$ cat config.mk
export PLATFORM = asap7
export DESIGN_NAME = fetch_controller_flat
export DESIGN_NICKNAME = d
export VERILOG_FILES = /design/src/rtl/fetch_pkg.sv /design/src/rtl/fetch_if.sv /design/src/rtl/pc_next_sel.sv /design/src/rtl/fetch_controller.sv /design/src/flat_wrapper.sv
export SDC_FILE = /design/constraint.sdc
export NUM_CORES = 1
export LEC_CHECK = 0
export ABC_AREA = 1
export BUFFER_PORTS_ARGS = -buffer_cell BUFx2_ASAP7_75t_R
export CAP_MARGIN = 30
export CORE_MARGIN = 2
export CORE_UTILIZATION = 55
export CORNER = BC
export CTS_CLUSTER_DIAMETER = 15
export DETAILED_ROUTE_END_ITERATION = 16
export PLACE_DENSITY = 0.84
export SYNTH_ARGS = -nofsm -noshare
export SYNTH_HDL_FRONTEND = slang
export SYNTH_SLANG_ARGS = --single-unit
$ cat constraint.sdc
# times in ps, capacitances in fF
create_clock -name clk -period 280 [get_ports clk]
set_input_delay 14 -clock clk [delete_from_list [all_inputs] [get_ports clk]]
set_output_delay 14 -clock clk [all_outputs]
set_load 2 [all_outputs]
$ cat src/rtl/fetch_pkg.sv
// fetch_pkg: shared state encoding and PC constants for the fetch stage
package fetch_pkg;
  typedef enum logic [1:0] {
    FS_BOOT = 2'd0,
    FS_RUN  = 2'd1,
    FS_MISS = 2'd2
  } fs_t;
  localparam logic [31:0] PC_INCR = 32'd4;
  localparam logic [31:0] DEFAULT_RESET_VECTOR = 32'h0000_0000;
  localparam logic [31:0] ALIGN_MASK = 32'hFFFF_FFFC;
  localparam logic [15:0] MISS_MAX = 16'hFFFF;
endpackage

$ cat src/rtl/fetch_if.sv
// fetch_if: redirect/hazard inputs and instruction-memory/IF-ID outputs of the fetch stage
interface fetch_if;
  logic [31:0] adr_branch;
  logic        PCSrc;
  logic        stall;
  logic        hit;
  logic [31:0] Ins_address;
  logic [31:0] Add_out;
  logic        fetch_valid;
  logic        flush;
  logic [15:0] miss_cycles;
  modport master (
    input  adr_branch, PCSrc, stall, hit,
    output Ins_address, Add_out, fetch_valid, flush, miss_cycles
  );
  modport slave (
    output adr_branch, PCSrc, stall, hit,
    input  Ins_address, Add_out, fetch_valid, flush, miss_cycles
  );
endinterface

$ cat src/rtl/pc_next_sel.sv
// pc_next_sel: next-PC mux; a live redirect beats a pending one, which beats hold/advance
module pc_next_sel import fetch_pkg::*; (
  input  logic [31:0] pc,
  input  logic [31:0] pc_plus4,
  input  logic [31:0] adr_branch,
  input  logic [31:0] pend_target,
  input  logic        take_branch,
  input  logic        take_pend,
  input  logic        hold,
  output logic [31:0] next_pc
);
  always_comb begin
    next_pc = take_branch ? (adr_branch & ALIGN_MASK) :
              take_pend   ? (pend_target & ALIGN_MASK) :
              hold        ? pc : pc_plus4;
  end
endmodule

$ cat src/rtl/fetch_controller.sv
// fetch_controller: PC register and BOOT/RUN/MISS sequencing of instruction fetch
module fetch_controller import fetch_pkg::*; #(
  parameter logic [31:0] RESET_VECTOR = DEFAULT_RESET_VECTOR
) (
  input logic clk,
  input logic rst,
  fetch_if.master bus
);
  fs_t state, state_n;
  logic [31:0] pc, pc_n, pc_plus4, pend_target;
  logic [15:0] miss_cnt;
  logic pend_valid, take_branch, take_pend, hold, fv, fl, pend_set, pend_clr;
  assign pc_plus4 = pc + PC_INCR;
  pc_next_sel u_sel (
    .pc          (pc),
    .pc_plus4    (pc_plus4),
    .adr_branch  (bus.adr_branch),
    .pend_target (pend_target),
    .take_branch (take_branch),
    .take_pend   (take_pend),
    .hold        (hold),
    .next_pc     (pc_n)
  );
  always_comb begin
    state_n = state;
    take_branch = 1'b0;
    take_pend = 1'b0;
    hold = 1'b1;
    fv = 1'b0;
    fl = 1'b0;
    pend_set = 1'b0;
    pend_clr = 1'b0;
    case (state)
      FS_BOOT: state_n = FS_RUN;
      FS_RUN: begin
        if (bus.PCSrc) begin
          take_branch = 1'b1;
          fl = 1'b1;
        end else if (!bus.hit) begin
          state_n = FS_MISS;
        end else if (!bus.stall) begin
          hold = 1'b0;
          fv = 1'b1;
        end
      end
      FS_MISS: begin
        if (bus.hit) begin
          state_n = FS_RUN;
          pend_clr = 1'b1;
          if (bus.PCSrc) begin
            take_branch = 1'b1;
            fl = 1'b1;
          end else if (pend_valid) begin
            take_pend = 1'b1;
            fl = 1'b1;
          end else if (!bus.stall) begin
            hold = 1'b0;
            fv = 1'b1;
          end
        end else if (bus.PCSrc) begin
          pend_set = 1'b1;
          fl = 1'b1;
        end
      end
      default: state_n = FS_BOOT;
    endcase
  end
  always_ff @(posedge clk) begin
    if (rst) begin
      state <= FS_BOOT;
      pc <= RESET_VECTOR;
      pend_valid <= 1'b0;
      pend_target <= '0;
      miss_cnt <= '0;
    end else begin
      state <= state_n;
      pc <= pc_n;
      if (pend_set) begin
        pend_target <= bus.adr_branch;
        pend_valid <= 1'b1;
      end else if (pend_clr) begin
        pend_valid <= 1'b0;
      end
      if (state == FS_MISS && miss_cnt != MISS_MAX) miss_cnt <= miss_cnt + 16'd1;
    end
  end
  assign bus.Ins_address = pc;
  assign bus.Add_out = pc_plus4;
  assign bus.fetch_valid = fv & ~rst;
  assign bus.flush = fl & ~rst;
  assign bus.miss_cycles = miss_cnt;
endmodule
$ cat src/flat_wrapper.sv
// flat-port wrapper written by rule: the top's interface ports become plain ports
module fetch_controller_flat import fetch_pkg::*;
#(
  parameter logic [31:0] RESET_VECTOR = DEFAULT_RESET_VECTOR
)
  (clk, rst, bus_adr_branch, bus_PCSrc, bus_stall, bus_hit, bus_Ins_address, bus_Add_out, bus_fetch_valid, bus_flush, bus_miss_cycles);
  fetch_if bus_i ();
  input logic clk;
  input logic rst;
  input wire logic [$bits(bus_i.adr_branch)-1:0] bus_adr_branch;
  input wire logic [$bits(bus_i.PCSrc)-1:0] bus_PCSrc;
  input wire logic [$bits(bus_i.stall)-1:0] bus_stall;
  input wire logic [$bits(bus_i.hit)-1:0] bus_hit;
  output wire logic [$bits(bus_i.Ins_address)-1:0] bus_Ins_address;
  output wire logic [$bits(bus_i.Add_out)-1:0] bus_Add_out;
  output wire logic [$bits(bus_i.fetch_valid)-1:0] bus_fetch_valid;
  output wire logic [$bits(bus_i.flush)-1:0] bus_flush;
  output wire logic [$bits(bus_i.miss_cycles)-1:0] bus_miss_cycles;
  assign bus_i.adr_branch = bus_adr_branch;
  assign bus_i.PCSrc = bus_PCSrc;
  assign bus_i.stall = bus_stall;
  assign bus_i.hit = bus_hit;
  assign bus_Ins_address = bus_i.Ins_address;
  assign bus_Add_out = bus_i.Add_out;
  assign bus_fetch_valid = bus_i.fetch_valid;
  assign bus_flush = bus_i.flush;
  assign bus_miss_cycles = bus_i.miss_cycles;
  fetch_controller #(.RESET_VECTOR(RESET_VECTOR)) u_core (.clk(clk), .rst(rst), .bus(bus_i));
endmodule
# == Yosys cells after proc, flatten, opt, wreduce, memory -nomap -nowiden ==
# Cells that the tools add are included.
# op_classes
reduce_logical,5
n_eq_ne,7
n_lt_le_gt_ge,0
n_bitwise,3
n_mul,0
shifts,0
n_div,0
n_addsub,2
mux,37
# op_table
cell,n
$mux 32,3
$add 32x3->32 const B,1
$mux 1,26
$add 16x1->16 const B,1
$ne 16x16->1 const B,1
$pmux 1 s2,4
$mux 2,3
$ne 2x2->1 const B,3
$pmux 2 s3,1
$ne 3x3->1 const B,1
$reduce_and 3->1,1
$reduce_or 3->1,1
$and 1x1->1,2
$eq 2x1->1 const B,1
$eq 2x2->1 const B,1
$logic_not 2->1,1
$reduce_bool 2->1,1
$logic_and 1x1->1,1
$not 1->1,1
# word_totals
ram_bits,0
output_inout_bits,82
in_bits,37
register_bits,83
rom_bits,0
latchBits,0
wordCells,60
n_memories,0

# == Longest topological paths before layout ==
# Gate-level depths: netlist of the first run.
# logic_depth
word_depth,8
mapped_depth,10
mapped_depth_nobuf,9

# == By module ==
# A second synthesis of the first run with hierarchy kept.
# unflattened
hier_cells,807
hier_area_um2,88.209
# by_module_without_submodules
mod,instances,cells_per_inst,seq_area_each_um2,area_per_inst_um2
fetch_controller,1,508,24.203,62.082
pc_next_sel,1,299,0.000,26.127

# == Worst setup path before layout of the first run ==
# Ideal clock, no wire load.
# synth_path
kind,register -> register
start,register u_core.pc[2] (netlist: u_core.bus.Ins_address[2])
end,register u_core.pc[31] (netlist: u_core.bus.Ins_address[31])
arrival_time_ps,209.7
setup_ps,14.9
period_less_slack_ps,224.5
n_path_buf,0
slack_ps,55.5
stages_incl_launch_ff,9
t_required_ps,265.1
path_cell_list,DFFHQNx1 NOR2x1 NAND2x1 NOR2x2 NAND2x1 NOR2x1 XOR2x2 OAI21x1 AOI21x1
# synth_via
elab_chain_len,4
# synth_rtl
element,line,source
start: declaration,fetch_controller.sv:10,"logic [31:0] pc, pc_n, pc_plus4, pend_target;"
start signal: assignment,fetch_controller.sv:77,pc <= pc_n;
$add 32x3->32,fetch_controller.sv:13,assign pc_plus4 = pc + PC_INCR;
net bus_Add_out[31],flat_wrapper.sv:15,output wire logic [$bits(bus_i.Add_out)-1:0] bus_Add_out;
$mux 32,pc_next_sel.sv:15,hold ? pc : pc_plus4;
$mux 32,pc_next_sel.sv:14,take_pend ? (pend_target & ALIGN_MASK) :
$mux 32,pc_next_sel.sv:13,next_pc = take_branch ? (adr_branch & ALIGN_MASK) :
# The timed path passes the listed nets, and every way through them passes these cells. The select of a mux whose other input is x is not followed.
# A chain may end at the register's enable or synchronous reset.

# == Worst setup path in the final report of the first run ==
# layout_path
start,register u_core.pc[6] (netlist: u_core.bus.Ins_address[6])
end,output bus_Add_out[31]
# layout_via
elab_chain_len,1
# layout_rtl
element,line
$add 32x3->32,fetch_controller.sv:13
end: declaration,flat_wrapper.sv:15
# No other way between the ends.

==> results of run 1 <==
==> registers in the layout, indices dropped and copies added, names as in the netlist <==
signal	cells
u_core.pend_target	30
u_core.bus.miss_cycles	16
u_core.state	2
u_core.pend_valid	1
u_core.bus.Ins_address	30
==> critical path: stages (launching register included) <==
cell and delay, ps:
DFFHQNx1 49, NOR2x1 23, NAND2x1 19, NOR2x2 22, NAND2x1 20, NOR2x1 21
XOR2x2 30, BUFx2 17
==> per-layer routing <==
| metal | vias up | share of wire | routed length [µm] | track usage |
|---|---|---|---|---|
| M2 | 3296 | 0.35 | 637 | 0.179 |
| M6 | 0 | 0 | 0 | 0 |
| M7 | - | 0 | 0 | 0 |
| M5 | 0 | 0.047 | 86 | 0.0300 |
| M3 | 362 | 0.51 | 925 | 0.189 |
| M4 | 78 | 0.095 | 174 | 0.0269 |
| M1 | 2431 | - | - | - |
==> cells by family after synthesis <==
family / Yosys count / synth area share
DFF: 79 / 0.297
AOI/OAI and AO/OA: 215 / 0.312
buffers and inverters: 126 / 0.0862
other: 1 / 0.000564
and+or+nand+nor: 211 / 0.248
xor gates and xnor gates: 27 / 0.0558
==> layout make-up <==
class / instances / area (µm²) / area share
well taps: 86 / 2.51 / 0.0269
tie cells: 4 / 0.175 / 0.00187
clock buffers: 15 / 1.88 / 0.0202
inverters: 89 / 3.95 / 0.0423
repair buffers: 182 / 13.7 / 0.147
flip-flops and latches: 79 / 23.1 / 0.247
clock inverters: 1 / 0.0729 / 0.000781
multi-input cells: 453 / 48.0 / 0.514
==> metrics by stage <==
step	setup slack [ps]	hold slack, ps	instance area, µm²
finish	13.8	1.95	93.3
global route	1.45	1.49	93.3
global placement	33.6	32.4	87.0
detailed placement	28.0	32.8	87.0
floorplan	55.5	18.3	77.7
CTS	0.432	0.930	93.2
==> cells in the final DEF (no fill, tap or decap) <==
| master | instances |
|---|---|
| DFFHQNx2 | 1 |
| AOI211x1 | 8 |
| AND3x1 | 12 |
| XOR2x2 | 27 |
| BUFx12 | 3 |
| NAND2x1 | 74 |
| NAND2x2 | 3 |
| AO21x1 | 20 |
| OR3x1 | 2 |
| NAND3x1 | 5 |
| AND2x2 | 22 |
| BUFx4 | 9 |
| BUFx6f | 5 |
| OAI21x1 | 49 |
| AOI21x1 | 77 |
| INVx3 | 2 |
| DFFHQNx1 | 78 |
| BUFx2 | 172 |
| TIELOx1 | 4 |
| NOR2x1 | 84 |
| BUFx4f | 1 |
| BUFx3 | 7 |
| INVx1 | 86 |
| OA211x2 | 12 |
| NOR3x1 | 2 |
| AND4x1 | 3 |
| OR4x1 | 1 |
| NOR2x2 | 3 |
| OA21x2 | 49 |
| INVx2 | 2 |
==> worst max path at each step <==
stage,startpoint,to,slack (ps)
6_report,u_core.bus.Ins_address[6]$_SDFFE_PP0P_,bus_Add_out[31],14
5_1_grt,u_core.bus.Ins_address[6]$_SDFFE_PP0P_,bus_Add_out[31],1
4_1_cts,u_core.bus.Ins_address[2]$_SDFFE_PP0P_,bus_Add_out[31],0.4
3_5_place_dp,u_core.state[1]$_SDFFE_PP0P_,u_core.bus.Ins_address[10]$_SDFFE_PP0P_,28
3_3_place_gp,u_core.state[1]$_SDFFE_PP0P_,u_core.bus.Ins_address[10]$_SDFFE_PP0P_,34
2_1_floorplan,u_core.bus.Ins_address[2]$_SDFFE_PP0P_,u_core.bus.Ins_address[31]$_SDFFE_PP0P_,55
==> power by group <==
group	switching [mW]	internal [mW]	leakage, nW	total [mW]
Clock	0.151	0.168	1.59	0.319
Combinational	0.156	0.122	43.1	0.278
Sequential	0.0232	0.451	13.0	0.475
Total	0.331	0.741	57.7	1.07
==> what timing repair did <==
item	CTS	global route
endpoints found under the hold margin	61	0
resized for setup	1	2
pin swaps	0	1
endpoints found under the setup margin	1	5
setup buffers	0	0
hold buffers	58	0
==> impl_metrics.csv, run 1 <==
group,metric,value,unit
critical_path,endpoint_kind,"output pin",
final_layout,antennaDiodeCount,0,
synthesis,synth_top_area_frac,0.297,
synthesis,synth.distinct_cells,25,
critical_path,r2r-start,"u_core.state[1]$_SDFFE_PP0P_",
synthesis,synthTopCellsByArea,"DFFHQNx1 30%, AOI21x1 12%, NOR2x1 9.6%",
sta,period_share,0.951,
final_layout,nFillCells,743,
floorplanning,start_util,0.565,
sta,max_clock_freq,3.76,GHz
route,num_vias,6167,
clock_network,cts.clk_slew.worst_paths,20,ps
synthesis,yosysTopAreaCell,"DFFHQNx1",
route,drc_errors,0,
global_route,grt_pass1_vias,5909,
clock_network,cts_tree,"done",
worst_hold_path,hold_start,"rst",
final_layout,syn_to_final_growth,20.3,%
sta,finalHoldViolations,0,
synthesis,yosysWarnings,1,
sta,drv_slew,0,
global_route,gr-usage-all-layers,0.0878,
sta,tightest_slew,118,ps
floorplanning,dieArea,252,µm²
global_route,grt_max_degree,44,
critical_path,cp_data_arrival_time,252,ps
global_route,grt_pass1_wl,2850,µm
placed_design,place.gp.congestion,0.553,
worst_hold_path,hold_path_end,"u_core.bus.miss_cycles[7]$_SDFFE_PP0P_",
synthesis,yosys-top-cells-count,"87 x INVx1, 85 x NOR2x1, 79 x DFFHQNx1",
critical_path,cp_max_fo,9,
route,drtPass1Iterations,3,
critical_path,r2r_setup_slack,26,ps
synthesis,syn-cell-area,77.6,µm²
route,detail-route-antenna-nets,0,
clock_network,clk_latency,49,ps
floorplanning,pin_count,119,
worst_hold_path,hp-class,"in -> reg",
critical_path,start_kind,"flip-flop",
placed_design,portBuffers,112,
critical_path,timing.rr.end,"u_core.bus.Ins_address[10]$_SDFFE_PP0P_",
synthesis,avgSynthCellArea,0.118,µm²
final_layout,postLayoutCoreUtil,0.680,
clock_network,cts-root-buf,"BUFx4",
synthesis,syn_inst,659,
sta,relSlewSlack,0.633,
critical_path,r2r_cells,8,
synthesis,ys_ff_latch,79,
clock_network,htreeDepth,3,
power,finalPower,1.07,mW
power,peakVddDrop,4.87,mV
placed_design,numPlacedInstances,835,
critical_path,worstPathRequired,266,ps
clock_network,cts_inserted_buffers,9,
worst_hold_path,hold_depth,3,
clock_network,cts.sinks,79,
route,vias_per_cell,6.78,
sta,rsz0062_at_grt,"false",
sta,fin_skew,3.61,ps
synthesis,async_flop_share,0,
floorplanning,rows,43,
final_layout,layout-drive-gt1-share,0.386,
global_route,globalRouteOverflowTotal,0,
route,wirelength,1820,µm
route,drt-initial-drc-count,81,
floorplanning,core_area,137,µm²
synthesis,yosysSeqAreaShare,0.297,
route,route.detailed.wl_per_inst,2.01,µm
status,outcome,"finished, final reports clean",
floorplanning,fp.dieW,15.9,µm
final_layout,nets,855,
sta,setup_viol,0,
critical_path,path_class,"reg -> out",
synthesis,synth-main-ff-cell,"DFFHQNx1",
placed_design,dp_hpwl,1350,µm
synthesis,synth_most_common_cell,"INVx1",
power,leakage,57.7,nW
sta,period_needed,266,ps
power,p_per_area,11500,nW/µm²
floorplanning,die_h,15.9,µm
clock_network,cts_buffer_depth,2,
final_layout,stdcell_count,909,
sta,tns,0,ps
flow_run,drv_cap,0,
(Power assumes the default switching activity.)
==> run 2: changes to the inputs <==
Settings changed: CORE_MARGIN 2 to 1.5.
==> run 2 against run 1 <==
Effect of this change: total power shrank 3.5%; critical path type unchanged; wire length shrank 4.9%; setup slack lost 1.4 ps.
==> impl_metrics.csv, run 2 (same netlist as run 1, synthesis figures left out) <==
group,metric,value,unit
route,detail-route-antenna-nets,0,
floorplanning,die_h,14.9,µm
status,outcome,"finished, final reports clean",
route,drtPass1Iterations,2,
sta,rsz0062_at_grt,"false",
route,route.detailed.wl_per_inst,1.91,µm
route,drt-initial-drc-count,58,
sta,drv_slew,0,
final_layout,layout-drive-gt1-share,0.386,
final_layout,seq_area,23.1,µm²
floorplanning,rows,43,
route,wirelength,1730,µm
clock_network,cts_inserted_buffers,9,
final_layout,nets,854,
sta,fin_skew,2.97,ps
placed_design,place.gp.congestion,0.536,
clock_network,htreeDepth,3,
sta,tightest_slew,115,ps
clock_network,cts_tree,"done",
sta,period_needed,268,ps
route,num_vias,6156,
global_route,grt_max_degree,44,
final_layout,antennaDiodeCount,0,
sta,tns,0,ps
global_route,globalRouteOverflowTotal,0,
critical_path,endpoint_kind,"output pin",
global_route,gr-usage-all-layers,0.0969,
critical_path,start_kind,"flip-flop",
flow_run,drv_cap,0,
floorplanning,start_util,0.565,
floorplanning,dieArea,221,µm²
critical_path,cp_data_arrival_time,254,ps
floorplanning,fp.dieW,14.9,µm
critical_path,worstPathRequired,266,ps
critical_path,path_class,"reg -> out",
clock_network,cts-root-buf,"BUFx4",
clock_network,clk_latency,48,ps
sta,period_share,0.956,
clock_network,cts.sinks,79,
sta,holdWs,2.73,ps
final_layout,layout_common_cells,"172 x BUFx2, 86 x INVx1, 84 x NOR2x1",
power,p_per_area,11100,nW/µm²
placed_design,dp_hpwl,1270,µm
clock_network,cts_buffer_depth,2,
route,drc_errors,0,
placed_design,portBuffers,112,
critical_path,cp_max_fo,9,
sta,max_clock_freq,3.74,GHz
power,leakage,57.1,nW
route,vias_per_cell,6.78,
global_route,grt_pass1_vias,5971,
worst_hold_path,hp-class,"in -> reg",
final_layout,nFillCells,700,
clock_network,cts.clk_slew.worst_paths,19,ps
power,peakVddDrop,4.44,mV
global_route,grt_pass1_wl,2850,µm
clock_network,postCtsSetupBuffers,0,
floorplanning,core_area,137,µm²
final_layout,syn_to_final_growth,19.7,%
sta,finalHoldViolations,0,
sta,relSlewSlack,0.642,
floorplanning,pin_count,119,
final_layout,layout_commonest_cell,"BUFx2",
sta,setup_viol,0,
final_layout,multi_input_area,48.0,µm²
run 2: changes by cell type in the layout (fill, tap and decap cells not counted):
cell,before,now
BUFx4f,1,2
INVx3,2,3
BUFx12,3,1
BUFx6f,5,4
run 2: layout make-up:
class / count / area share
clock buffer: 14 / 0.0165
clock inverter: 2 / 0.00157
inverter: 89 / 0.0425
multi-input combinational: 453 / 0.516
sequential: 79 / 0.248
tap: 86 / 0.0270
tie: 4 / 0.00188
timing repair buffer: 181 / 0.146
run 2: final timing paths:
path | startpoint | to | slack (ps) | cells past startpoint
worst max-delay path | u_core.bus.Ins_address[6]$_SDFFE_PP0P_ | bus_Add_out[31] | 12 | 7
worst min-delay path | bus_adr_branch[3] | u_core.pend_target[3]$_SDFFE_PP0P_ | 3 | 5
worst min register to register | u_core.pend_target[2]$_SDFFE_PP0P_ | u_core.pend_target[2]$_SDFFE_PP0P_ | 38 | 1
worst max register to register | u_core.bus.miss_cycles[0]$_SDFFE_PP0P_ | u_core.bus.miss_cycles[6]$_SDFFE_PP0P_ | 44 | 8
run 2: metal layers:
metal / wire length, µm / up-vias / share of wire / global-route usage
M5: 60 / 0 / 0.035 / 0.0291
M7: 0 / - / 0 / 0
M2: 626 / 3260 / 0.36 / 0.203
M1: - / 2429 / - / -
M4: 159 / 78 / 0.092 / 0.0262
M6: 0 / 0 / 0 / 0
M3: 888 / 389 / 0.51 / 0.208
run 2: power breakdown:
part / internal (mW) / leakage (nW) / switching [mW]
clock: 0.131 / 1.27 / 0.153
combinational: 0.122 / 42.8 / 0.155
sequential: 0.451 / 13.0 / 0.0231
run 2: per-stage QoR:
step	setup WS (ps)	util	power (mW)	area, µm²	instances
5_1_grt	0.164	0.677	1.06	92.9	908
3_3_place_gp	49.4	0.633	0.747	86.9	834
3_5_place_dp	45.4	0.633	0.750	86.9	834
2_1_floorplan	55.5	-	0.680	77.7	662
6_report	12.4	0.677	1.04	92.9	908
4_1_cts	0.332	0.676	1.04	92.8	908
run 2: what timing repair did:
| item | CTS | global route |
|---|---|---|
| hold buffers | 58 | 0 |
| pin swaps | 0 | 1 |
| resized for setup | 1 | 2 |
| hold endpoints to repair | 61 | 0 |
| endpoints found under the setup margin | 2 | 6 |
run 2: worst max-delay path, stage by stage, from the launching register on:
cell      delay (ps)
DFFHQNx1          49
NOR2x1            23
NAND2x1           19
NOR2x2            21
NAND2x1           21
NOR2x1            21
XOR2x2            30
BUFx2             17
==> run 3: changes to the inputs <==
Settings changed: PLACE_DENSITY 0.84 to 0.85, SYNTH_HIERARCHICAL from default to 1, SYNTH_MINIMUM_KEEP_SIZE from default to 0.
==> run 3 against run 2 <==
Effect of this change: sequential share of layout area decreased by 1.7 points; clock-buffer cell count unchanged; combinational power fell by 24%; final cell count is 17% higher; utilization shrank 2.1 points.
==> impl_metrics.csv, run 3 <==
group,metric,value,unit
placed_design,pre_cts_slack,43.4,ps
route,dr_wl_m3,825,µm
sta,period_share,0.916,
route,routedLengthm2,677,µm
sta,tightest_slew,90.6,ps
flow_run,drv_cap,0,
final_layout,layout_common_cells,"182 x BUFx2, 154 x INVx1, 138 x NAND2x1",
worst_hold_path,hp-class,"in -> reg",
critical_path,cp_data_arrival_time,243,ps
critical_path,r2r-start,"u_core/state[0]$_SDFFE_PP0P_",
route,vias_per_cell,6.13,
route,route.detailed.wl_per_inst,1.63,µm
critical_path,cp_max_fo,29,
route,detail-route-antenna-nets,0,
sta,fin_skew,2.54,ps
critical_path,r2r_cells,10,
sta,setup_viol,0,
sta,tns,0,ps
route,drt-initial-drc-count,143,
route,drc_errors,0,
sta,max_clock_freq,3.90,GHz
critical_path,cp_top_family,"buffers and inverters",
global_route,grt_pass1_wl,2820,µm
route,num_vias,6500,
clock_network,clk_latency,48,ps
synthesis,avgSynthCellArea,0.109,µm²
synthesis,synth.net_count,836,
critical_path,path_class,"reg -> out",
critical_path,worstPathRequired,266,ps
final_layout,antennaDiodeCount,0,
clock_network,cts_inserted_buffers,9,
sta,finalHoldViolations,0,
sta,drv_slew,0,
final_layout,largest_register_ffs,32,
clock_network,cts.sinks,81,
critical_path,endpoint_kind,"output pin",
floorplanning,dieArea,243,µm²
critical_path,cp-endpoint,"bus_fetch_valid",
sta,timing.final.ws_setup,23.4,ps
final_layout,nets,1002,
status,outcome,"finished, final reports clean",
route,dr_wl_m4,153,µm
placed_design,dp_hpwl,1310,µm
placed_design,portBuffers,116,
power,p_per_area,9430,nW/µm²
sta,holdWs,5.20,ps
floorplanning,rows,46,
critical_path,cp_slowest_stage_delay,48,ps
critical_path,r2r_setup_slack,43,ps
floorplanning,fp.dieW,15.6,µm
global_route,globalRouteOverflowTotal,0,
placed_design,place.gp.congestion,0.559,
critical_path,cp_common_cell,"INVx1",
clock_network,htreeDepth,3,
floorplanning,die_h,15.6,µm
clock_network,cts.repair.resized,0,
power,peakVddDrop,2.89,mV
critical_path,crit_buf_inv,4,
floorplanning,pin_count,119,
power,leakage,67.3,nW
global_route,grt_max_degree,41,
global_route,grt_pass1_vias,6062,
clock_network,cts_tree,"done",
floorplanning,core_area,156,µm²
sta,rsz0062_at_grt,"false",
global_route,gr-usage-all-layers,0.0869,
critical_path,cpMaxStageDelayCell,"DFFHQNx1",
sta,period_needed,257,ps
final_layout,layout_commonest_cell,"BUFx2",
synthesis,yosysWarnings,34,
floorplanning,start_util,0.560,
critical_path,start_kind,"flip-flop",
route,drtPass1Iterations,3,
route,wirelength,1730,µm
synthesis,syn_inst,799,
final_layout,postLayoutCoreUtil,0.656,
synthesis,syn-cell-area,87.1,µm²
critical_path,timing.rr.end,"u_core/bus.Ins_address[14]$_SDFF_PP0_",
final_layout,syn_to_final_growth,17.1,%
sta,relSlewSlack,0.717,
critical_path,critPathLaunch,"u_core/state[0]$_SDFFE_PP0P_",
critical_path,cp_cell_sequence,"INVx1 > AND3x1 > AO21x1 > INVx1 > OR3x2 > BUFx3 > NOR2x1 > BUFx2",
critical_path,worst-path-stages,8,
clock_network,cts_buffer_depth,2,
clock_network,cts-root-buf,"BUFx4",
final_layout,nFillCells,862,
clock_network,cts.clk_slew.worst_paths,18,ps
final_layout,layout-drive-gt1-share,0.402,
==> run 3: changes by cell type in the layout (fill, tap and decap cells not counted), sizes merged, moves of 8 or more <==
cell	change
AND2	+72
AOI21	-59
AOI211	-8
BUF	+14
INV	+66
NAND2	+63
NOR2	+8
OA21	-44
OA211	+19
OAI21	+13
OR4	+9
==> run 3: through the flow <==
stage	total power, mW	area, µm²	std cells
finish	0.962	102	1061
global route	0.988	102	1061
CTS	0.966	102	1061
detailed placement	0.671	95.5	980
global placement	0.669	95.5	980
floorplan	0.632	87.1	799
==> run 3: what timing repair did <==
| item | 4_1_cts | 5_1_grt |
|---|---|---|
| hold buffers | 66 | 0 |
| hold endpoints to repair | 39 | 0 |
| setup buffers | 0 | 0 |
==> run 3: report_power, final <==
group	internal, mW	switching, mW	total (mW)
Sequential	0.451	0.0130	0.464
Combinational	0.0967	0.113	0.210
Clock	0.137	0.151	0.288
Total	0.685	0.277	0.962
==> run 3: final cells by class <==
type,count,area (µm²),area share
tap,92,2.68,0.0263
sequential,81,23.6,0.232
clock buffer,14,1.62,0.0159
multi-input combinational,522,52.4,0.514
inverter,156,6.85,0.0672
timing repair buffer,195,14.8,0.145
clock inverter,1,0.0729,0.000715
==> run 3: how the worst min path moves through the flow <==
stage,start,to,cells after the start
after detailed placement,u_core/bus.miss_cycles[15]$_SDFFE_PP0P_,u_core/bus.miss_cycles[15]$_SDFFE_PP0P_,1
after floorplan,rst,u_core/bus.miss_cycles[0]$_SDFFE_PP0P_,2
final,bus_PCSrc,u_core/state[0]$_SDFFE_PP0P_,3
after global placement,u_core/bus.miss_cycles[15]$_SDFFE_PP0P_,u_core/bus.miss_cycles[15]$_SDFFE_PP0P_,1
after global routing,bus_PCSrc,u_core/state[0]$_SDFFE_PP0P_,3
after CTS,bus_PCSrc,u_core/state[0]$_SDFFE_PP0P_,3
==> run 3: tightest hold or removal path: cells and delay by family <==
kind,cells,cell delay [ps]
buffers and inverters,1,16
AOI/OAI and AO/OA,1,20
and+or+nand+nor,1,14
==> run 3: per-layer routing <==
| layer | up-vias | GRT usage | part of all wire |
|---|---|---|---|
| M1 | 2751 | - | - |
| M2 | 3352 | 0.194 | 0.39 |
| M3 | 318 | 0.174 | 0.48 |
| M4 | 79 | 0.0261 | 0.088 |
| M5 | 0 | 0.0281 | 0.042 |
| M6 | 0 | 0 | 0 |
| M7 | - | 0 | 0 |
